===== src/rtl/stream_pkg.sv =====
// Shared definitions for the stream FIFO slice: default data width,
// the word type and a constant-foldable ceil(log2) helper.
package stream_pkg;

    localparam int STREAM_DATA_WIDTH = 32;

    typedef logic [STREAM_DATA_WIDTH-1:0] stream_word_t;

    function automatic int clog2(input int n);
        int r;
        r = 0;
        while ((1 << r) < n) begin
            r = r + 1;
        end
        return r;
    endfunction

endpackage


===== src/rtl/stream_fifo_ram.sv =====
// Storage array for stream_fifo: synchronous write, asynchronous read.
// Kept separate so it can later be swapped for a LUTRAM/BRAM primitive.
module stream_fifo_ram #(
    parameter int DATA_WIDTH = 32,
    parameter int DEPTH      = 16,
    parameter int ADDR_WIDTH = 4
) (
    input  logic                  clk_i,
    input  logic                  we_i,
    input  logic [ADDR_WIDTH-1:0] waddr_i,
    input  logic [DATA_WIDTH-1:0] wdata_i,
    input  logic [ADDR_WIDTH-1:0] raddr_i,
    output logic [DATA_WIDTH-1:0] rdata_o
);

    logic [DATA_WIDTH-1:0] mem_q [DEPTH];

    // Contents are not reset; pointers alone decide what is valid.
    always_ff @(posedge clk_i) begin
        if (we_i) begin
            mem_q[waddr_i] <= wdata_i;
        end
    end

    assign rdata_o = mem_q[raddr_i];

endmodule


===== src/rtl/stream_fifo.sv =====
// First-word-fall-through FIFO with negated-flag stream handshakes.
// Define STREAM_FIFO_COUNT_EN to add the registered occupancy port count.
module stream_fifo
    import stream_pkg::*;
#(
    parameter int  DATA_WIDTH = STREAM_DATA_WIDTH,
    parameter int  DEPTH      = 16,
    localparam int ADDR_WIDTH = clog2(DEPTH)
) (
    input  logic                  ap_clk,
    input  logic                  ap_rst_n,
    input  logic [DATA_WIDTH-1:0] din,
    input  logic                  write,
    output logic                  full_n,
    output logic [DATA_WIDTH-1:0] dout,
    input  logic                  read,
    output logic                  empty_n
`ifdef STREAM_FIFO_COUNT_EN
    ,
    output logic [ADDR_WIDTH:0]   count
`endif
);

    localparam logic [ADDR_WIDTH:0] PTR_ONE = 1;

    logic [ADDR_WIDTH:0] wr_ptr_q, wr_ptr_d;
    logic [ADDR_WIDTH:0] rd_ptr_q, rd_ptr_d;
    logic                empty_n_q, empty_n_d;
    logic                full_n_q, full_n_d;
    logic                wr_en, rd_en;

    assign wr_en = write && full_n_q;
    assign rd_en = read && empty_n_q;

    // Next pointers and flags; flags depend only on next-state pointers.
    always_comb begin
        wr_ptr_d = wr_ptr_q;
        rd_ptr_d = rd_ptr_q;
        if (wr_en) begin
            wr_ptr_d = wr_ptr_q + PTR_ONE;
        end
        if (rd_en) begin
            rd_ptr_d = rd_ptr_q + PTR_ONE;
        end
        empty_n_d = (wr_ptr_d != rd_ptr_d);
        full_n_d  = !((wr_ptr_d[ADDR_WIDTH-1:0] == rd_ptr_d[ADDR_WIDTH-1:0])
                   && (wr_ptr_d[ADDR_WIDTH] != rd_ptr_d[ADDR_WIDTH]));
    end

    // Pointer and flag registers, cleared asynchronously.
    always_ff @(posedge ap_clk or negedge ap_rst_n) begin
        if (!ap_rst_n) begin
            wr_ptr_q  <= '0;
            rd_ptr_q  <= '0;
            empty_n_q <= 1'b0;
            full_n_q  <= 1'b1;
        end else begin
            wr_ptr_q  <= wr_ptr_d;
            rd_ptr_q  <= rd_ptr_d;
            empty_n_q <= empty_n_d;
            full_n_q  <= full_n_d;
        end
    end

    assign empty_n = empty_n_q;
    assign full_n  = full_n_q;

    stream_fifo_ram #(
        .DATA_WIDTH (DATA_WIDTH),
        .DEPTH      (DEPTH),
        .ADDR_WIDTH (ADDR_WIDTH)
    ) u_ram (
        .clk_i   (ap_clk),
        .we_i    (wr_en),
        .waddr_i (wr_ptr_q[ADDR_WIDTH-1:0]),
        .wdata_i (din),
        .raddr_i (rd_ptr_q[ADDR_WIDTH-1:0]),
        .rdata_o (dout)
    );

`ifdef STREAM_FIFO_COUNT_EN
    logic [ADDR_WIDTH:0] count_q, count_d;

    // Occupancy moves only when exactly one side is accepted.
    always_comb begin
        count_d = count_q;
        unique case ({wr_en, rd_en})
            2'b10:   count_d = count_q + PTR_ONE;
            2'b01:   count_d = count_q - PTR_ONE;
            default: count_d = count_q;
        endcase
    end

    // Occupancy register.
    always_ff @(posedge ap_clk or negedge ap_rst_n) begin
        if (!ap_rst_n) begin
            count_q <= '0;
        end else begin
            count_q <= count_d;
        end
    end

    assign count = count_q;
`endif

endmodule


===== config.mk =====
export PLATFORM = asap7
export DESIGN_NAME = stream_fifo
export DESIGN_NICKNAME = d
export VERILOG_FILES = /design/src/rtl/stream_pkg.sv /design/src/rtl/stream_fifo_ram.sv /design/src/rtl/stream_fifo.sv
export SDC_FILE = /design/constraint.sdc
export NUM_CORES = 1
export LEC_CHECK = 0
export BUFFER_PORTS_ARGS = -buffer_cell BUFx3_ASAP7_75t_R
export CAP_MARGIN = 10
export CORE_MARGIN = 1
export CORE_UTILIZATION = 29
export CORNER = TC
export CTS_CLUSTER_SIZE = 16
export DETAILED_ROUTE_END_ITERATION = 10
export HOLD_SLACK_MARGIN = 2.0
export PLACE_DENSITY = 0.57
export SLEW_MARGIN = 20
export SYNTH_ARGS = -nofsm -noshare
export SYNTH_HDL_FRONTEND = slang
export SYNTH_SLANG_ARGS = --single-unit
export TNS_END_PERCENT = 10

===== constraint.sdc =====
# times in ps, capacitances in fF
create_clock -name ap_clk -period 370 [get_ports ap_clk]
set_input_delay 37 -clock ap_clk [delete_from_list [all_inputs] [get_ports ap_clk]]
set_output_delay 37 -clock ap_clk [all_outputs]
set_load 0.5 [all_outputs]

==> results of run 1 <==
==> cell usage after synthesis (all sizes together) <==
cell type / instances
AND3: 16
OA211: 148
OA33: 14
DFFHQN: 512
AND4: 3
OR5: 3
TIEHI: 1
XOR2: 7
AO32: 18
AO21: 529
OA21: 70
AO33: 36
OR4: 16
XNOR2: 7
OR3: 37
NAND2: 351
AND2: 21
OAI21: 1
BUF: 241
DFFASRHQN: 12
INV: 177
NOR2: 482
==> worst reg2reg max path, stage by stage (launching register included) <==
cell and delay (ps):
DFFASRHQNx1 65, BUFx3 27, BUFx3 18, BUFx4 37, OR3x1 37, OR4x1 41, XOR2x2 41, XOR2x2 29
OR5x1 46
==> repair_timing <==
item / in CTS / in global routing
setup buffers: 23 / 4
resized for setup: 83 / 13
pin swaps: 10 / 14
endpoints found under the hold margin: 527 / 0
hold buffers: 74 / 0
setup endpoints to repair: 32 / 32
gates cloned: 7 / 3
==> state kept, by name, indices dropped and copies added, names as in the netlist <==
register     cells
wr_ptr_q         5
empty_n          1
rd_ptr_q         5
u_ram.mem_q    512
full_n           1
==> kinds of logic after synthesis <==
logic type / share of synthesized area [%]
flip-flops: 44.8
buffers and inverters: 7.43
other: 0.0127
XOR/XNOR: 0.658
AO/OA/AOI/OAI: 23.3
AND/OR/NAND/NOR: 23.8
==> per-layer routing <==
layer,global-route usage [%],part of all wire (%)
M7,0,0
M6,0,0
M5,1.29,2.3
M4,1.06,5.9
M3,14.9,49
M2,17.4,43
==> area by class of cell <==
class                   count  area share, %
clock buffers              43           3.31
clock inverters             1         0.0192
inverters                 177           2.08
multi-input cells        1759           43.3
flip-flops and latches    524           40.5
well taps                 318           2.44
tie cells                  12          0.138
repair buffers            264           8.17
==> how the worst max path moves through the flow <==
| stage | slack [ps] | startpoint | end | depth (start not counted) |
|---|---|---|---|---|
| 2_1_floorplan | 68 | rd_ptr_q[0]$_DFF_PN0_ | dout[0] | 8 |
| 3_3_place_gp | 3 | rd_ptr_q[1]$_DFF_PN0_ | dout[4] | 7 |
| 3_5_place_dp | -2 | rd_ptr_q[1]$_DFF_PN0_ | dout[4] | 7 |
| 4_1_cts | -50 | rd_ptr_q[0]$_DFF_PN0_ | dout[21] | 9 |
| 5_1_grt | -64 | rd_ptr_q[0]$_DFF_PN0_ | dout[17] | 9 |
| 6_report | -49 | rd_ptr_q[0]$_DFF_PN0_ | dout[6] | 9 |
==> stage by stage <==
step / setup TNS (ps) / cell area [sq um] / worst slack, ps / hold WS (ps)
2_1_floorplan: 0 / 344 / 68.1 / 10.3
3_3_place_gp: 0 / 352 / 3.33 / 37.9
3_5_place_dp: -1.98 / 352 / -1.98 / 38.4
4_1_cts: -1496 / 378 / -50.0 / 2.61
5_1_grt: -1890 / 380 / -64.4 / 3.54
6_report: -1395 / 380 / -49.2 / 8.77
==> power groups by stage <==
stage               sequential, mW  clock (mW)  combinational [mW]
global route                  4.10        1.38                5.00
finish                        4.04        1.31                4.77
floorplan                     4.03           0                3.69
CTS                           4.05        1.33                4.73
global placement              4.10           0                4.39
detailed placement            4.10           0                4.40
==> impl_metrics.py, run 1 <==
metrics = {
    "power_and_ir_drop": {
        "seq_power_share_pct": 39.9,
        "pwr-share-clk_pct": 13.0,
        "p_int_mw": 6.76,
        "p_leak_nw": 308,
        "comb_power_share_pct": 47.1,
        "switchingPower_mw": 3.36,
        "ir_drop_mv": 6.01,
        "powerDensity_nw_per_um2": 26700,
        "switching_share_pct": 33.2,
        "p_total_mw": 10.1,
    },
    "timing": {
        "worst_pin_slew_ps": 159,
        "drv_slew": 0,
        "fin_crit_ps": 419,
        "setup_violations": 32,
        "rsz0062_at_grt": "yes",
        "fmax_mhz": 2390,
        "max_slew_margin_pct": 50.3,
        "finClkSkew_ps": 9.71,
        "timing.final.ws_setup_ps": -49.2,
        "hold_violations": 0,
        "post-route-period-util_pct": 113,
    },
    "synthesis": {
        "syn_inst": 2702,
        "synth_top_area_cell": "DFFHQNx1",
        "ys_seq_area_share_pct": 44.8,
        "avgSynthCellArea_sq_um": 0.127,
        "synth.distinct_cells": 24,
        "synth_area_sq_um": 344,
        "synthTopCellsByArea": "DFFHQNx1 (43%), AO21x1 (13%), NOR2x1 (12%)",
        "synth_warnings": 1,
        "ys_ff_latch": 524,
        "synth_top_area_share_pct": 43.5,
    },
    "floorplanning": {
        "io_pins": 70,
        "initial_core_util_pct": 29.2,
        "die-area_sq_um": 1330,
        "core_area_sq_um": 1180,
        "row_count": 127,
        "dieHeight_microns": 36.4,
        "die_w_microns": 36.4,
    },
    "run_status": {
        "status": "finished with violations",
        "violations": "negative setup slack",
    },
    "layout": {
        "multiInputGateArea_sq_um": 165,
        "final_cell_mix": "AO21x1 (524), DFFHQNx1 (512), NOR2x1 (482)",
        "final_common_cell": "AO21x1",
        "final_core_util_pct": 32.3,
        "fill_cells": 5353,
        "insertedDiodeCount": 0,
        "area_growth_syn_to_layout_pct": 10.6,
        "nNetsFinal": 2812,
        "seq_area_sq_um": 154,
        "drive_gt1_share_pct": 22.5,
        "instances_no_fill": 3098,
    },
    "routing": {
        "wire_per_inst_microns": 2.60,
        "drtIter0Drc": 653,
        "wl_m2_microns": 3470,
        "drt-total-wl_microns": 8060,
        "wl_m3_microns": 3940,
        "vias": 23030,
        "wl_m4_microns": 475,
        "postRouteAntennaNets": 0,
        "drc": 0,
        "dr.pass1.iters": 6,
        "viasPerCell": 7.43,
    },
    "min_path": {
        "min_path_type": "primary input to asynchronous set/reset pin",
    },
    "critical_path": {
        "critPathKind": "flop to output pin",
        "endpoint_kind": "output pin",
        "reg2reg_depth": 8,
        "reg2reg_from": "rd_ptr_q[2]$_DFF_PN0_",
        "path_max_fanout": 10,
        "crit_required_ps": 333,
        "crit_family": "buffers and inverters",
        "startpoint_type": "flop",
        "path_cells": "BUFx6f -> BUFx12f -> BUFx6f -> BUFx12f -> OA21x2 -> AO32x1 -> OA21x2 -> AO21x2 -> BUFx3",
        "cpPeakStageDelay_ps": 60,
        "regToRegSetupSlack_ps": 15,
        "crit_slowest_cell": "DFFASRHQNx1",
        "r2r-end": "empty_n$_DFF_PN0_",
        "crit_arrival_ps": 382,
        "path_buf_inv": 5,
    },
    "job": {
        "max-cap-violations": 0,
    },
    "global_route": {
        "grt_pass1_wl_microns": 11800,
        "track_usage_pct": 7.15,
        "grt-ovfl-total": 0,
        "grt_max_degree": 73,
        "first_global_vias": 20083,
    },
    "cts": {
        "ctsLongestPathBuffers": 3,
        "cts.sinks": 524,
        "h-tree-depth": 2,
        "cts.clk_slew.worst_paths_ps": 16,
        "cts_made_buffers": 38,
        "clk_latency_ps": 95,
        "cts_root_buf": "BUFx8",
        "cts_tree": "built",
    },
    "placement": {
        "dp.cells": 2943,
        "port_buffers": 69,
        "place.gp.congestion": 0.566,
        "hpwl_microns": 4640,
    },
}
(Power assumes the default switching activity.)
==> run 2: changes to the inputs <==
--- a/config.mk
+++ b/config.mk
@@ -5,6 +5,7 @@
 export SDC_FILE = /design/constraint.sdc
 export NUM_CORES = 1
 export LEC_CHECK = 0
+export ABC_AREA = 1
 export BUFFER_PORTS_ARGS = -buffer_cell BUFx3_ASAP7_75t_R
 export CAP_MARGIN = 10
 export CORE_MARGIN = 1
==> run 2 against run 1 <==
Net effect: the run still ends with negative setup slack unresolved; worst hold slack lost 1.4 ps; global-route usage up 0.35 points; sequential power fell by 4%; count of clock-buffer cells in the layout increased by 2; fmax grew 0.59%; routed wire length rose by 11%; critical path type unchanged.
==> impl_metrics.py, run 2 <==
metrics = {
    "synthesis": {
        "yosysMostFrequentCell": "AO21x1",
        "synthArstFlopShare_pct": 2.29,
        "synth_top_area_share_pct": 41.5,
        "ys_ff_latch": 524,
        "synth_area_sq_um": 359,
        "synthTopCellsByArea": "DFFHQNx1 (42%), AO21x1 (16%), NOR2x1 (13%)",
        "syn_inst": 2779,
        "synth_top_area_cell": "DFFHQNx1",
        "avgSynthCellArea_sq_um": 0.129,
        "synthFlopType": "DFFHQNx1",
        "ys_top_cells_by_count": "AO21x1 (656), NOR2x1 (548), DFFHQNx1 (512), INVx1 (181), BUFx2 (153)",
        "synth_warnings": 1,
        "synth.distinct_cells": 37,
        "ys_seq_area_share_pct": 42.8,
    },
    "timing": {
        "timing.final.ws_setup_ps": -46.7,
        "worst_pin_slew_ps": 149,
        "rsz0062_at_grt": "yes",
        "whs_ps": 7.40,
        "fin_crit_ps": 417,
        "max_slew_margin_pct": 53.5,
        "setup_violations": 32,
        "fmax_mhz": 2400,
        "finClkSkew_ps": 9.85,
        "hold_violations": 0,
        "post-route-period-util_pct": 113,
        "drv_slew": 0,
    },
    "critical_path": {
        "startpoint": "rd_ptr_q[0]$_DFF_PN0_",
        "critPathKind": "flop to output pin",
        "crit_required_ps": 333,
        "r2r-end": "u_ram.mem_q[1][18]$_DFFE_PP_",
        "endpoint_kind": "output pin",
        "path_max_fanout": 7,
        "reg2reg_depth": 6,
        "crit_arrival_ps": 380,
        "startpoint_type": "flop",
        "reg2reg_from": "wr_ptr_q[0]$_DFF_PN0_",
        "regToRegSetupSlack_ps": 35,
    },
    "min_path": {
        "holdPathStages": 5,
        "min_path_type": "primary input to flop",
        "worstHoldStart": "din[12]",
        "min_to": "u_ram.mem_q[15][12]$_DFFE_PP_",
    },
    "placement": {
        "place.gp.congestion": 0.535,
        "hpwl_microns": 4840,
        "port_buffers": 69,
    },
    "floorplanning": {
        "initial_core_util_pct": 29.1,
        "die_w_microns": 37.2,
        "dieHeight_microns": 37.2,
        "row_count": 130,
        "core_area_sq_um": 1230,
        "io_pins": 70,
        "die-area_sq_um": 1380,
    },
    "run_status": {
        "violations": "negative setup slack",
        "status": "finished with violations",
    },
    "layout": {
        "drive_gt1_share_pct": 19.4,
        "area_growth_syn_to_layout_pct": 7.96,
        "final_cell_mix": "AO21x1 (656), NOR2x1 (536), DFFHQNx1 (512)",
        "largest_reg_flops": 512,
        "insertedDiodeCount": 0,
        "regMostFlops": "u_ram.mem_q",
        "nNetsFinal": 2879,
        "reg.largest.list": "u_ram.mem_q: 512 flops, rd_ptr_q: 5 flops, wr_ptr_q: 5 flops",
        "final_common_cell": "AO21x1",
        "final_core_util_pct": 31.5,
    },
    "routing": {
        "drt-total-wl_microns": 8960,
        "wl_m2_microns": 4070,
        "drc": 0,
        "postRouteAntennaNets": 0,
        "dr.pass1.iters": 3,
        "drtIter0Drc": 488,
        "wl_m3_microns": 4080,
        "vias": 24081,
        "wl_m4_microns": 672,
        "wire_per_inst_microns": 2.82,
        "viasPerCell": 7.58,
    },
    "cts": {
        "clk_latency_ps": 97,
        "ctsLongestPathBuffers": 3,
        "cts_tree": "built",
        "cts_made_buffers": 38,
        "h-tree-depth": 2,
        "cts.clk_slew.worst_paths_ps": 14,
        "cts_root_buf": "BUFx8",
        "cts.sinks": 524,
    },
    "global_route": {
        "track_usage_pct": 7.51,
        "first_global_vias": 20830,
        "grt_pass1_wl_microns": 12900,
        "grt_max_degree": 67,
        "grt-ovfl-total": 0,
    },
    "power_and_ir_drop": {
        "powerDensity_nw_per_um2": 25800,
        "ir_drop_mv": 7.80,
        "p_leak_nw": 313,
    },
    "job": {
        "max-cap-violations": 0,
    },
}
run 2: power breakdown:
part | leakage (nW) | switching, mW | total, mW | internal (mW)
clock network | 19.8 | 0.617 | 1.32 | 0.705
registers | 120 | 0.573 | 3.86 | 3.29
logic | 174 | 2.33 | 4.81 | 2.48
total | 313 | 3.52 | 10.0 | 6.48
run 2: worst max path at each step:
stage / slack, ps / to / cells after the start
2_1_floorplan: 95 / dout[11] / 8
3_3_place_gp: -5 / dout[20] / 8
3_5_place_dp: -5 / dout[20] / 8
4_1_cts: -54 / dout[20] / 8
5_1_grt: -66 / dout[20] / 8
6_report: -47 / dout[9] / 10
run 2: kinds of logic (layout without fill, tap and decap cells):
kind of cell	after synthesis	count (layout)	synth area share [%]
compound gates	1072	1072	29.3
xor+xnor	10	10	0.454
buf+inv	433	493	9.04
flops	524	524	42.8
other cells	1	12	0.0122
simple gates	739	739	18.4
run 2: worst max-delay path, cell delays in order, from the launching register on:
cell         delay (ps)
DFFASRHQNx1          68
BUFx6f               32
INVx11               15
BUFx24               28
NOR2x2               11
AO21x1               25
NAND2x1              13
AOI21x1              15
OAI21x1              25
OAI21x1              19
BUFx3                22
run 2: routing by layer:
metal  GRT usage (%)  share of wire [%]
M2              19.7                 45
M3              14.6                 46
M4              1.27                7.5
M5             0.983                1.5
M6                 0              0.011
M7                 0                  0
run 2: stage by stage:
step                      power (mW)  cells  area, sq um  TNS (ps)  setup slack, ps
after global routing            10.4   3176          388     -1904            -65.6
after detailed placement        8.45   3019          362     -25.5            -4.79
after CTS                       9.99   3170          387     -1495            -53.9
after global placement          8.44   3019          362     -25.7            -5.13
final                           10.0   3176          388     -1288            -46.7
after floorplan                 7.77   2790          360         0             94.7
run 2: what timing repair did:
action                                  CTS  global route
cloned                                   10             5
setup buffers                            12             1
endpoints found under the hold margin   470             0
gates resized for setup                  47            12
hold buffers                             82             0
pin swaps                                13            12
endpoints found under the setup margin   34            32
run 2: area by class of cell:
class                      count  area, sq um
clock buffer                  45         12.3
clock inverter                 2        0.758
fill                        5582          846
inverter                     186         8.68
multi-input combinational   1821          174
sequential                   524          154
tap                          326         9.51
tie                           12        0.525
timing repair buffer         258         28.5
timing repair inverter         2        0.175
==> run 3: changes to the inputs <==
--- a/config.mk
+++ b/config.mk
@@ -5,7 +5,8 @@
 export SDC_FILE = /design/constraint.sdc
 export NUM_CORES = 1
 export LEC_CHECK = 0
-export ABC_AREA = 1
+export ABC_AREA = 0
+export ABC_CLOCK_PERIOD_IN_PS = 350
 export BUFFER_PORTS_ARGS = -buffer_cell BUFx3_ASAP7_75t_R
 export CAP_MARGIN = 10
 export CORE_MARGIN = 1
@@ -14,7 +15,7 @@
 export CTS_CLUSTER_SIZE = 16
 export DETAILED_ROUTE_END_ITERATION = 10
 export HOLD_SLACK_MARGIN = 2.0
-export PLACE_DENSITY = 0.57
+export PLACE_DENSITY = 0.58
 export SLEW_MARGIN = 20
 export SYNTH_ARGS = -nofsm -noshare
 export SYNTH_HDL_FRONTEND = slang
==> constraint.sdc (replaced) <==
# times in ps, capacitances in fF
create_clock -name ap_clk -period 350 [get_ports ap_clk]
set_input_delay 35 -clock ap_clk [delete_from_list [all_inputs] [get_ports ap_clk]]
set_output_delay 35 -clock ap_clk [all_outputs]
set_load 0.5 [all_outputs]
==> run 3 against run 2 <==
Net effect: count of clock-buffer cells in the layout down 1; routed wire length decreased by 9.0%; worst setup slack lost 17 ps; critical path type unchanged; sequential power grew 11%; the run still ends with negative setup slack unresolved; core utilization grew 0.79 points.
==> impl_metrics.py, run 3 (same netlist as run 1, synthesis figures left out) <==
metrics = {
    "layout": {
        "final_core_util_pct": 32.2,
        "fill_cells": 5353,
        "multiInputGateArea_sq_um": 164,
        "drive_gt1_share_pct": 22.6,
        "final_cell_mix": "AO21x1 (524), DFFHQNx1 (512), NOR2x1 (482)",
        "nNetsFinal": 2818,
        "regMostFlops": "u_ram.mem_q",
        "area_growth_syn_to_layout_pct": 10.6,
        "seq_area_sq_um": 154,
        "final_common_cell": "AO21x1",
        "instances_no_fill": 3105,
        "reg.largest.list": "u_ram.mem_q: 512 flops, rd_ptr_q: 5 flops, wr_ptr_q: 5 flops",
        "largest_reg_flops": 512,
        "insertedDiodeCount": 0,
    },
    "timing": {
        "setup_tns_ps": -1841,
        "whs_ps": 15.7,
        "setup_violations": 32,
        "fin_crit_ps": 413,
        "timing.final.ws_setup_ps": -63.4,
        "fmax_mhz": 2420,
        "rsz0062_at_grt": "yes",
        "drv_slew": 0,
        "max_slew_margin_pct": 61.5,
        "post-route-period-util_pct": 118,
        "hold_violations": 0,
        "worst_pin_slew_ps": 123,
        "finClkSkew_ps": 11.1,
    },
    "critical_path": {
        "path_max_fanout": 13,
        "crit_required_ps": 315,
        "startpoint_type": "flop",
        "crit_arrival_ps": 378,
        "endpoint_kind": "output pin",
        "critPathKind": "flop to output pin",
    },
    "placement": {
        "dp.cells": 2949,
        "place_ws_ps": 15.4,
        "place.gp.congestion": 0.553,
        "port_buffers": 69,
        "hpwl_microns": 4680,
    },
    "floorplanning": {
        "die-area_sq_um": 1330,
        "io_pins": 70,
        "row_count": 127,
        "core_area_sq_um": 1180,
        "dieHeight_microns": 36.4,
        "die_w_microns": 36.4,
        "initial_core_util_pct": 29.2,
    },
    "global_route": {
        "first_global_vias": 20192,
        "track_usage_pct": 7.16,
        "grt_pass1_wl_microns": 11900,
        "grt-ovfl-total": 0,
        "grt_max_degree": 65,
    },
    "cts": {
        "cts.clk_slew.worst_paths_ps": 14,
        "cts.sinks": 524,
        "h-tree-depth": 2,
        "ctsLongestPathBuffers": 3,
        "cts_root_buf": "BUFx8",
        "clk_latency_ps": 96,
        "cts_made_buffers": 38,
        "cts_tree": "built",
    },
    "routing": {
        "postRouteAntennaNets": 0,
        "wire_per_inst_microns": 2.62,
        "drtIter0Drc": 493,
        "vias": 23220,
        "drc": 0,
        "dr.pass1.iters": 4,
        "viasPerCell": 7.48,
        "drt-total-wl_microns": 8150,
    },
    "run_status": {
        "violations": "negative setup slack",
        "status": "finished with violations",
    },
    "power_and_ir_drop": {
        "ir_drop_mv": 7.82,
        "p_leak_nw": 308,
        "powerDensity_nw_per_um2": 28200,
    },
    "job": {
        "max-cap-violations": 0,
    },
    "min_path": {
        "min_path_type": "primary input to flop",
    },
}
run 3: changes by cell type in the layout (fill, tap and decap cells not counted), moves of 54 or more:
| cell | before | now |
|---|---|---|
| OAI21x1 | 72 | 1 |
| NAND2x1 | 90 | 348 |
| OA211x2 | 0 | 148 |
| AO21x2 | 103 | 5 |
| AO21x1 | 656 | 524 |
| NOR2x1 | 536 | 482 |
| AOI21x1 | 105 | 0 |
run 3: final cells by class:
cell class,count,area share (%)
clock buffer,44,3.33
sequential,524,40.5
clock inverter,1,0.0192
multi-input combinational,1759,43.3
tap,318,2.44
inverter,177,2.08
tie,12,0.138
timing repair buffer,270,8.18
run 3: metrics by stage:
stage               total power, mW  cell area, sq um
floorplan                      8.17               344
global placement               8.99               353
detailed placement             8.99               353
CTS                            10.7               378
global route                   11.1               380
finish                         10.7               380
run 3: final timing paths:
| kind | from | to | slack, ps | depth (start not counted) |
|---|---|---|---|---|
| min | din[30] | u_ram.mem_q[2][30]$_DFFE_PP_ | 16 | 6 |
| max in group asynchronous | ap_rst_n | full_n$_DFF_PN1_ | 285 | 6 |
| min in group asynchronous | ap_rst_n | wr_ptr_q[1]$_DFF_PN0_ | 22 | 6 |
| min reg2reg | u_ram.mem_q[15][0]$_DFFE_PP_ | u_ram.mem_q[15][0]$_DFFE_PP_ | 68 | 2 |
| max reg2reg | rd_ptr_q[0]$_DFF_PN0_ | empty_n$_DFF_PN0_ | 4 | 8 |
| max | rd_ptr_q[0]$_DFF_PN0_ | dout[20] | -63 | 7 |
run 3: what timing repair did:
item,CTS,global route
endpoints found under the setup margin,32,33
endpoints found under the hold margin,528,0
resized for setup,93,12
cloned,17,8
setup buffers,11,0
hold buffers,75,0
pin swaps,6,1
run 3: metal layers:
metal  routed length [microns]  track usage [%]  vias up
M7                           0                0        -
M6                           0                0        0
M5                         157             1.19        0
M4                         521             1.06      113
M3                        3990             14.9      934
M2                        3480             17.5    13086
M1                           -                -     9087
run 3: critical path, stage by stage (launching register included):
cell	delay, ps
DFFASRHQNx1	60
BUFx10	37
BUFx8	36
BUFx4f	29
OA211x2	35
OA33x2	39
AND3x1	23
BUFx3	20
run 3: power breakdown:
group          internal [mW]  switching, mW
clock network          0.760          0.633
registers               3.55          0.729
logic                   2.83           2.20
total                   7.14           3.57
